## src/rtl/step_ramp_gen_if.sv

```systemverilog
// Control levels in, step strobe and status out, between the ramp generator and its user.
interface step_ramp_gen_if;
    logic run;
    logic dir_in;
    logic fast;
    logic step;
    logic dir;
    logic moving;
    logic at_speed;

    modport master (
        output run, dir_in, fast,
        input  step, dir, moving, at_speed
    );

    modport slave (
        input  run, dir_in, fast,
        output step, dir, moving, at_speed
    );
endinterface

```

## src/rtl/step_ramp_gen.sv

```systemverilog
// Step-rate generator: one-cycle step strobes whose interval ramps between
// START_PERIOD and the selected cruise period by RAMP_DELTA per step.
module step_ramp_gen #(
    parameter int unsigned W            = 20,
    parameter int unsigned START_PERIOD = 100000,
    parameter int unsigned SLOW_PERIOD  = 67500,
    parameter int unsigned FAST_PERIOD  = 2000,
    parameter int unsigned RAMP_DELTA   = 2000
) (
    input logic           clk,
    input logic           rst,
    step_ramp_gen_if.slave bus
);
    localparam int unsigned WX = W + 1;

    localparam logic [W-1:0]  START_P = W'(START_PERIOD);
    localparam logic [WX-1:0] START_X = WX'(START_PERIOD);
    localparam logic [WX-1:0] SLOW_X  = WX'(SLOW_PERIOD);
    localparam logic [WX-1:0] FAST_X  = WX'(FAST_PERIOD);
    localparam logic [WX-1:0] DELTA_X = WX'(RAMP_DELTA);

    typedef enum logic [1:0] {IDLE, ACCEL, CRUISE, DECEL} state_t;

    state_t         state, state_n;
    logic [W-1:0]   period, period_n;
    logic [W-1:0]   cnt, cnt_n;
    logic           dir_n, step_n;
    logic           stop;
    logic [WX-1:0]  period_x, up_x, target_x;

    // Next-state: count out the current interval, decide the next period at its step edge.
    always_comb begin
        state_n  = state;
        period_n = period;
        cnt_n    = cnt;
        dir_n    = bus.dir;
        step_n   = 1'b0;
        period_x = {1'b0, period};
        up_x     = period_x + DELTA_X;
        target_x = bus.fast ? FAST_X : SLOW_X;
        stop     = !bus.run || (bus.dir_in != bus.dir);

        case (state)
            IDLE: begin
                period_n = START_P;
                cnt_n    = '0;
                if (bus.run) begin
                    dir_n   = bus.dir_in;
                    state_n = ACCEL;
                end
            end
            default: begin
                if (cnt == period - W'(1)) begin
                    step_n = 1'b1;
                    cnt_n  = '0;
                    if (stop) begin
                        if (up_x >= START_X) begin
                            period_n = START_P;
                            state_n  = IDLE;
                        end else begin
                            period_n = W'(up_x);
                            state_n  = DECEL;
                        end
                    end else if (period_x > target_x) begin
                        // Speeding up: shorten, clamped so we never undershoot the target.
                        if (period_x > target_x + DELTA_X) begin
                            period_n = W'(period_x - DELTA_X);
                            state_n  = ACCEL;
                        end else begin
                            period_n = W'(target_x);
                            state_n  = CRUISE;
                        end
                    end else if (period_x < target_x) begin
                        if (up_x < target_x) begin
                            period_n = W'(up_x);
                            state_n  = DECEL;
                        end else begin
                            period_n = W'(target_x);
                            state_n  = CRUISE;
                        end
                    end else begin
                        state_n = CRUISE;
                    end
                end else begin
                    cnt_n = cnt + W'(1);
                end
            end
        endcase
    end

    // State and registered outputs; status reflects the state being entered.
    always_ff @(posedge clk) begin
        if (rst) begin
            state        <= IDLE;
            period       <= START_P;
            cnt          <= '0;
            bus.step     <= 1'b0;
            bus.dir      <= 1'b0;
            bus.moving   <= 1'b0;
            bus.at_speed <= 1'b0;
        end else begin
            state        <= state_n;
            period       <= period_n;
            cnt          <= cnt_n;
            bus.step     <= step_n;
            bus.dir      <= dir_n;
            bus.moving   <= (state_n != IDLE);
            bus.at_speed <= (state_n == CRUISE);
        end
    end
endmodule

```

## src/flat_wrapper.sv

```systemverilog
// flat-port wrapper written by rule: the top's interface ports become plain ports
module step_ramp_gen_flat 
#(
    parameter int unsigned W            = 20,
    parameter int unsigned START_PERIOD = 100000,
    parameter int unsigned SLOW_PERIOD  = 67500,
    parameter int unsigned FAST_PERIOD  = 2000,
    parameter int unsigned RAMP_DELTA   = 2000
)
  (clk, rst, bus_run, bus_dir_in, bus_fast, bus_step, bus_dir, bus_moving, bus_at_speed);
  step_ramp_gen_if bus_i ();
  input logic clk;
  input logic rst;
  input wire logic [$bits(bus_i.run)-1:0] bus_run;
  input wire logic [$bits(bus_i.dir_in)-1:0] bus_dir_in;
  input wire logic [$bits(bus_i.fast)-1:0] bus_fast;
  output wire logic [$bits(bus_i.step)-1:0] bus_step;
  output wire logic [$bits(bus_i.dir)-1:0] bus_dir;
  output wire logic [$bits(bus_i.moving)-1:0] bus_moving;
  output wire logic [$bits(bus_i.at_speed)-1:0] bus_at_speed;
  assign bus_i.run = bus_run;
  assign bus_i.dir_in = bus_dir_in;
  assign bus_i.fast = bus_fast;
  assign bus_step = bus_i.step;
  assign bus_dir = bus_i.dir;
  assign bus_moving = bus_i.moving;
  assign bus_at_speed = bus_i.at_speed;
  step_ramp_gen #(.W(W), .START_PERIOD(START_PERIOD), .SLOW_PERIOD(SLOW_PERIOD), .FAST_PERIOD(FAST_PERIOD), .RAMP_DELTA(RAMP_DELTA)) u_core (.clk(clk), .rst(rst), .bus(bus_i));
endmodule
```

## config.mk

```make
export PLATFORM = asap7
export DESIGN_NAME = step_ramp_gen_flat
export DESIGN_NICKNAME = d
export VERILOG_FILES = /design/src/rtl/step_ramp_gen_if.sv /design/src/rtl/step_ramp_gen.sv /design/src/flat_wrapper.sv
export SDC_FILE = /design/constraint.sdc
export NUM_CORES = 1
export LEC_CHECK = 0
export BUFFER_PORTS_ARGS = -buffer_cell BUFx2_ASAP7_75t_R
export CAP_MARGIN = 0
export CORE_ASPECT_RATIO = 0.8
export CORE_MARGIN = 1.5
export CORE_UTILIZATION = 46
export CORNER = BC
export CTS_CLUSTER_DIAMETER = 30
export CTS_CLUSTER_SIZE = 24
export DETAILED_ROUTE_END_ITERATION = 8
export GPL_ROUTABILITY_DRIVEN = 0
export GPL_TIMING_DRIVEN = 0
export PLACE_DENSITY = 0.63
export RECOVER_POWER = 50
export SLEW_MARGIN = 40
export SYNTH_ARGS = -nofsm -noshare
export SYNTH_HDL_FRONTEND = slang
export SYNTH_SLANG_ARGS = --single-unit
```

## constraint.sdc

```tcl
# times in ps, capacitances in fF
create_clock -name clk -period 370 [get_ports clk]
set_clock_uncertainty 20 [all_clocks]
set_input_delay 18.5 -clock clk [delete_from_list [all_inputs] [get_ports clk]]
set_output_delay 18.5 -clock clk [all_outputs]
set_load 3 [all_outputs]
```

==> impl_metrics.py, run 1 <==
metrics = {
    "critical_path": {
        "cpPeakStageDelay_ps": 54,
        "end_kind": "flip-flop",
        "path_depth": 10,
        "cp_cell_sequence": "AND4x1 -> BUFx3 -> AND4x1 -> XOR2x2 -> OR5x1 -> OR5x1 -> BUFx3 -> NOR2x1 -> BUFx2 -> AO211x2",
        "startpoint_type": "flip-flop",
        "critical_path.top_delay_family": "simple AND/OR/NAND/NOR gates",
        "timing.rr.end": "u_core.period[15]",
        "r2r_slack_ps": 10,
        "critPathCapture": "u_core.period[15]",
        "critPathRequiredTime_ps": 387,
        "slowest_stage": "DFFHQNx1",
        "crit_buf_inv": 3,
        "crit_start": "u_core.period[10]",
        "reg2regPathDepth": 10,
        "rr_startpoint": "u_core.period[10]",
        "crit_fanout": 10,
        "crit_type": "reg2reg",
        "arrival_ps": 377,
    },
    "worst_hold_path": {
        "hold_class": "in2reg",
    },
    "drt": {
        "routed_wl_um": 1190,
        "wl_m3_um": 526,
        "wl_per_cell_um": 2.23,
        "wl_m2_um": 538,
        "via_count": 4140,
        "drt-initial-drc-count": 100,
        "antenna_left": 0,
        "wl_m4_um": 116,
        "via_per_inst": 7.77,
        "first_pass_iters": 4,
        "drcViolationCount": 0,
    },
    "timing": {
        "maxSlewViolCount": 0,
        "tns_ps": 0,
        "finalHoldViolations": 0,
        "relSlewSlack_pct": 80.8,
        "holdWs_ps": 7.01,
        "rsz0062_at_grt": "no",
        "clock.fmax_ghz": 2.78,
        "setup_violations": 0,
        "fin_crit_ps": 360,
        "fin_crit_sh_pct": 97.3,
        "tightest_slew_ps": 61.4,
    },
    "power_and_ir_drop": {
        "p_sw_w": 0.0000808,
        "p_leak_nw": 40.2,
        "p_seq_share_pct": 57.1,
        "power_frac_comb_pct": 10.5,
        "ir_drop_v": 0.00201,
        "p_int_w": 0.000229,
        "swShare_pct": 26.1,
        "p_clk_share_pct": 32.4,
        "p_per_area_mw_per_mm2": 5330,
    },
    "clocking": {
        "clock-sinks": 43,
        "h-tree-depth": 2,
        "cts_tree": "built",
        "cts_setup_buffers": 0,
        "clk_latency_ps": 44,
        "max-clock-path-buffers": 2,
        "clockRootBuffer": "BUFx4",
        "cts_buffers": 5,
        "cts.clk_slew.worst_paths_ps": 20,
    },
    "global_routing": {
        "grt_max_degree": 14,
        "grt_pass1_vias": 3575,
        "grt_usage_pct": 7.46,
        "grt-ovfl-total": 0,
        "grt_pass1_wl_um": 1850,
    },
    "floorplan": {
        "start_util_pct": 47.3,
        "core_um2": 114,
        "die_w_um": 15.1,
        "fp.dieH_um": 12.7,
        "pin_count": 9,
        "num_rows": 35,
        "dieArea_um2": 192,
    },
    "flow_run": {
        "maxCapViolations": 0,
    },
    "final_layout": {
        "n_fill_cell": 593,
        "final_nets": 467,
        "syn2layout_area_growth_pct": 7.38,
        "drive_above_1_share_pct": 37.1,
        "diodes": 0,
    },
    "synthesis": {
        "yosys_warnings": 1,
        "synthCells": 438,
        "yosysSeqAreaShare_pct": 23.2,
        "synthTopCellsByArea": "DFFHQNx1, XNOR2x2, NAND2x1",
        "syn_area_um2": 54.1,
        "ys_ff_latch": 43,
        "async_flop_share_pct": 0,
        "syn_nets": 443,
        "synth_area_leader_cell": "DFFHQNx1",
        "avgSynthCellArea_um2": 0.124,
        "synthFlopType": "DFFHQNx1",
        "synth_top_area_share_pct": 23.2,
        "synth_cell_types": 38,
    },
    "placement": {
        "io_buffers": 8,
        "dp_hpwl_um": 890,
    },
    "run_status": {
        "status": "finished, final reports clean",
    },
}
==> stage by stage <==
| stage | util, % | instances | setup WS [ps] | power, W | cell area (um^2) |
|---|---|---|---|---|---|
| finish | 50.8 | 533 | 10.1 | 0.000310 | 58.1 |
| detailed placement | 49.6 | 516 | 11.1 | 0.000214 | 56.7 |
| CTS | 50.9 | 533 | 13.3 | 0.000312 | 58.1 |
| global route | 50.8 | 533 | 2.75 | 0.000318 | 58.1 |
| floorplan | - | 438 | 33.6 | 0.000208 | 54.1 |
| global placement | 49.6 | 516 | 11.3 | 0.000214 | 56.7 |
==> cells in the mapped netlist (5+ instances only) <==
cell       n
OR5x1     12
AO221x1    6
AND2x2    19
OAI21x1    7
NOR2x1    12
AND5x1     5
NAND3x1    6
BUFx3      7
OR2x2     19
XOR2x2    19
INVx1     25
AND3x1    38
BUFx2     19
DFFHQNx1  43
OA211x2   10
OR4x1      5
NOR3x1     7
OR3x1     14
AO21x1    30
AND4x1    14
OA21x2    17
NAND2x1   43
AOI21x1   10
XNOR2x2   24
==> worst reg2reg max path, delay by kind of cell, from the launching register on <==
family | cells | stage delay, ps
compound gates | 1 | 30
xor+xnor | 1 | 21
buf+inv | 3 | 81
flops | 1 | 54
simple gates | 5 | 147
==> area by class of cell <==
class                   count  area, um^2  area share (%)
clock buffers               6       0.583            1.00
repair buffers             17        1.24            2.13
clock inverters             2       0.146           0.251
multi-input cells         341        38.1            65.5
flip-flops and latches     43        12.5            21.6
plain buffers              29        2.41            4.14
well taps                  70        2.04            3.51
inverters                  25        1.09            1.88
==> worst min-delay path by stage <==
stage | start | end | slack (ps) | depth (start not counted)
finish | bus_run | u_core.bus.at_speed | 7 | 5
global route | bus_run | u_core.bus.at_speed | 9 | 5
CTS | bus_run | u_core.bus.at_speed | 7 | 5
detailed placement | rst | u_core.bus.moving | 13 | 2
global placement | rst | u_core.bus.moving | 13 | 2
floorplan | rst | u_core.bus.moving | -6 | 1
==> cell usage in the layout (no fill, tap or decap), drive strengths merged <==
master,n
AND2,20
OR2,19
NOR2,12
XOR2,19
AO21,30
OAI22,2
NOR3,7
OR4,5
INV,27
OA31,4
AND5,5
AO221,6
AOI211,4
XNOR2,25
AO31,1
AND4,15
MAJ,1
OAI21,7
DFFHQN,43
AND3,38
AO32,4
NAND3,6
AOI22,1
OR5,12
AO211,3
AO22,1
AOI21,10
OA211,10
OR3,14
OA21,17
NAND2,43
BUF,52
==> power groups by stage <==
stage / Combinational (W) / Clock, W / Sequential, W
4_1_cts: 0.0000324 / 0.000102 / 0.000177
3_3_place_gp: 0.0000299 / 0 / 0.000184
5_1_grt: 0.0000340 / 0.000108 / 0.000177
3_5_place_dp: 0.0000299 / 0 / 0.000184
6_report: 0.0000326 / 0.000100 / 0.000177
2_1_floorplan: 0.0000244 / 0 / 0.000184
==> layer usage <==
metal	global-route usage, %	share of wire [%]
M2	20.4	45
M3	13.4	44
M4	1.76	9.8
M5	0.743	0.59
M6	0	0
M7	0	0
==> timing repair <==
| item | in CTS | in global routing |
|---|---|---|
| gates resized for setup | 0 | 0 |
| endpoints found under the hold margin | 5 | 0 |
| hold buffers | 9 | 0 |
==> state kept, by name, summed over array words and instances, names as in the netlist <==
signal / flops
u_core.bus.moving: 1
u_core.bus.dir: 1
u_core.period: 17
u_core.state: 2
u_core.cnt: 20
u_core.bus.step: 1
u_core.bus.at_speed: 1
==> cells by family after synthesis <==
| logic type | Yosys count | synth area share, % |
|---|---|---|
| compound gates | 100 | 22.0 |
| buf+inv | 54 | 6.47 |
| simple gates | 196 | 35.0 |
| fa+ha+maj | 1 | 0.242 |
| xor+xnor | 44 | 13.1 |
| flops | 43 | 23.2 |
Power figures use the tool's default switching activity.
==> run 2, diff against run 1 <==
--- a/config.mk
+++ b/config.mk
@@ -16,6 +16,7 @@
 export DETAILED_ROUTE_END_ITERATION = 8
 export GPL_ROUTABILITY_DRIVEN = 0
 export GPL_TIMING_DRIVEN = 0
+export MAX_ROUTING_LAYER = M5
 export PLACE_DENSITY = 0.63
 export RECOVER_POWER = 50
 export SLEW_MARGIN = 40
==> impl_metrics.py, run 2 (synthesis gave the netlist of run 1 again) <==
metrics = {
    "drt": {
        "via_count": 4089,
        "routed_wl_um": 1190,
        "drt-initial-drc-count": 85,
        "wl_per_cell_um": 2.23,
        "via_per_inst": 7.67,
        "drcViolationCount": 0,
        "antenna_left": 0,
        "first_pass_iters": 4,
    },
    "placement": {
        "dp_cells": 516,
        "pre_cts_ws_ps": 11.0,
        "dp_hpwl_um": 890,
        "io_buffers": 8,
    },
    "final_layout": {
        "reg.largest.list": "u_core.cnt x20, u_core.period x17, u_core.state x2",
        "largest_register_ffs": 20,
        "syn2layout_area_growth_pct": 7.38,
        "n_fill_cell": 593,
        "final_cells": 533,
        "diodes": 0,
        "mostFrequentLayoutCells": "NAND2x1, DFFHQNx1, AND3x1, BUFx2, AO21x1",
        "top_register": "u_core.cnt",
        "drive_above_1_share_pct": 37.1,
        "final_nets": 467,
    },
    "floorplan": {
        "pin_count": 9,
        "start_util_pct": 47.3,
        "num_rows": 35,
        "dieArea_um2": 192,
        "fp.dieH_um": 12.7,
        "core_um2": 114,
        "die_w_um": 15.1,
    },
    "critical_path": {
        "critPathRequiredTime_ps": 386,
        "cp_cell_sequence": "AND4x1 -> BUFx3 -> AND4x1 -> XOR2x2 -> OR5x1 -> OR5x1 -> BUFx3 -> NOR2x1 -> BUFx2 -> AO211x2",
        "crit_buf_inv": 3,
        "end_kind": "flip-flop",
        "crit_type": "reg2reg",
        "cpPeakStageDelay_ps": 54,
        "slowest_stage": "DFFHQNx1",
        "critical_path.top_delay_family": "simple AND/OR/NAND/NOR gates",
        "startpoint_type": "flip-flop",
        "crit_fanout": 10,
        "arrival_ps": 375,
    },
    "clocking": {
        "clk_latency_ps": 44,
        "max-clock-path-buffers": 2,
        "cts_tree": "built",
        "cts_resized": 0,
        "h-tree-depth": 2,
        "cts.clk_slew.worst_paths_ps": 20,
        "clock-sinks": 43,
        "cts_setup_buffers": 0,
        "cts_buffers": 5,
        "holdBufCountCts": 9,
        "clockRootBuffer": "BUFx4",
    },
    "timing": {
        "worst_slack_ps": 11.6,
        "clock.fmax_ghz": 2.79,
        "rsz0062_at_grt": "no",
        "tightest_slew_ps": 61.9,
        "relSlewSlack_pct": 80.6,
        "tns_ps": 0,
        "fin_crit_sh_pct": 96.9,
        "fin_crit_ps": 358,
        "maxSlewViolCount": 0,
        "finalHoldViolations": 0,
        "setup_violations": 0,
    },
    "global_routing": {
        "grt-ovfl-total": 0,
        "grt_pass1_wl_um": 1850,
        "grt-busiest-layer": "M2",
        "grt_util_m2_pct": 20.3,
        "grt.m3_usage_pct": 13.4,
        "grt_util_m4_pct": 1.76,
        "grt_usage_pct": 9.70,
        "grt_max_degree": 14,
        "grt_pass1_vias": 3578,
    },
    "power_and_ir_drop": {
        "ir_drop_v": 0.00202,
        "p_leak_nw": 40.2,
        "p_per_area_mw_per_mm2": 5330,
    },
    "worst_hold_path": {
        "hold_class": "in2reg",
    },
    "flow_run": {
        "maxCapViolations": 0,
    },
    "run_status": {
        "status": "finished, final reports clean",
    },
}
-- run 2: cell counts in the layout (fill, tap and decap cells not counted) --
Identical to the previous run, type by type.
-- run 2: per-layer routing --
layer / wire length [um] / vias to the layer above / part of all wire, %
M7: 0 / - / 0
M6: 0 / 0 / 0
M5: 7 / 0 / 0.59
M4: 107 / 10 / 9.0
M3: 528 / 200 / 45
M2: 542 / 2270 / 46
M1: - / 1609 / -
-- run 2: worst paths after layout --
kind / from / to / slack, ps / depth (start not counted)
min: bus_run / u_core.bus.at_speed / 7 / 5
min reg2reg: u_core.cnt[14] / u_core.cnt[14] / 30 / 2
max: u_core.period[10] / u_core.period[15] / 12 / 10
max reg2reg: u_core.period[10] / u_core.period[15] / 12 / 10
-- run 2: area by class of cell --
cell class / count / area [um^2] / area share [%]
Clock inverter: 2 / 0.146 / 0.251
Inverter: 25 / 1.09 / 1.88
Sequential cell: 43 / 12.5 / 21.6
Tap cell: 70 / 2.04 / 3.51
Clock buffer: 6 / 0.583 / 1.00
Buffer: 29 / 2.41 / 4.14
Multi-Input combinational cell: 341 / 38.1 / 65.5
Timing Repair Buffer: 17 / 1.24 / 2.13
-- run 2: power by group --
group | internal, W | switching, W
sequential | 0.000175 | 0.00000126
combinational | 0.0000145 | 0.0000181
clock | 0.0000389 | 0.0000615
total | 0.000229 | 0.0000809
-- run 2: worst reg2reg max path, stage by stage, from the launching register on --
cell	delay (ps)
DFFHQNx1	54
AND4x1	36
BUFx3	26
AND4x1	30
XOR2x2	21
OR5x1	28
OR5x1	30
BUFx3	19
NOR2x1	22
BUFx2	36
AO211x2	30
-- run 2: metrics by stage --
stage	total power, W	cell area, um^2	utilization, %	hold slack (ps)
2_1_floorplan	0.000208	54.1	-	-6.46
3_3_place_gp	0.000214	56.7	49.6	12.6
3_5_place_dp	0.000214	56.7	49.6	12.7
4_1_cts	0.000312	58.1	50.9	7.39
5_1_grt	0.000318	58.1	50.8	8.50
6_report	0.000310	58.1	50.8	6.93
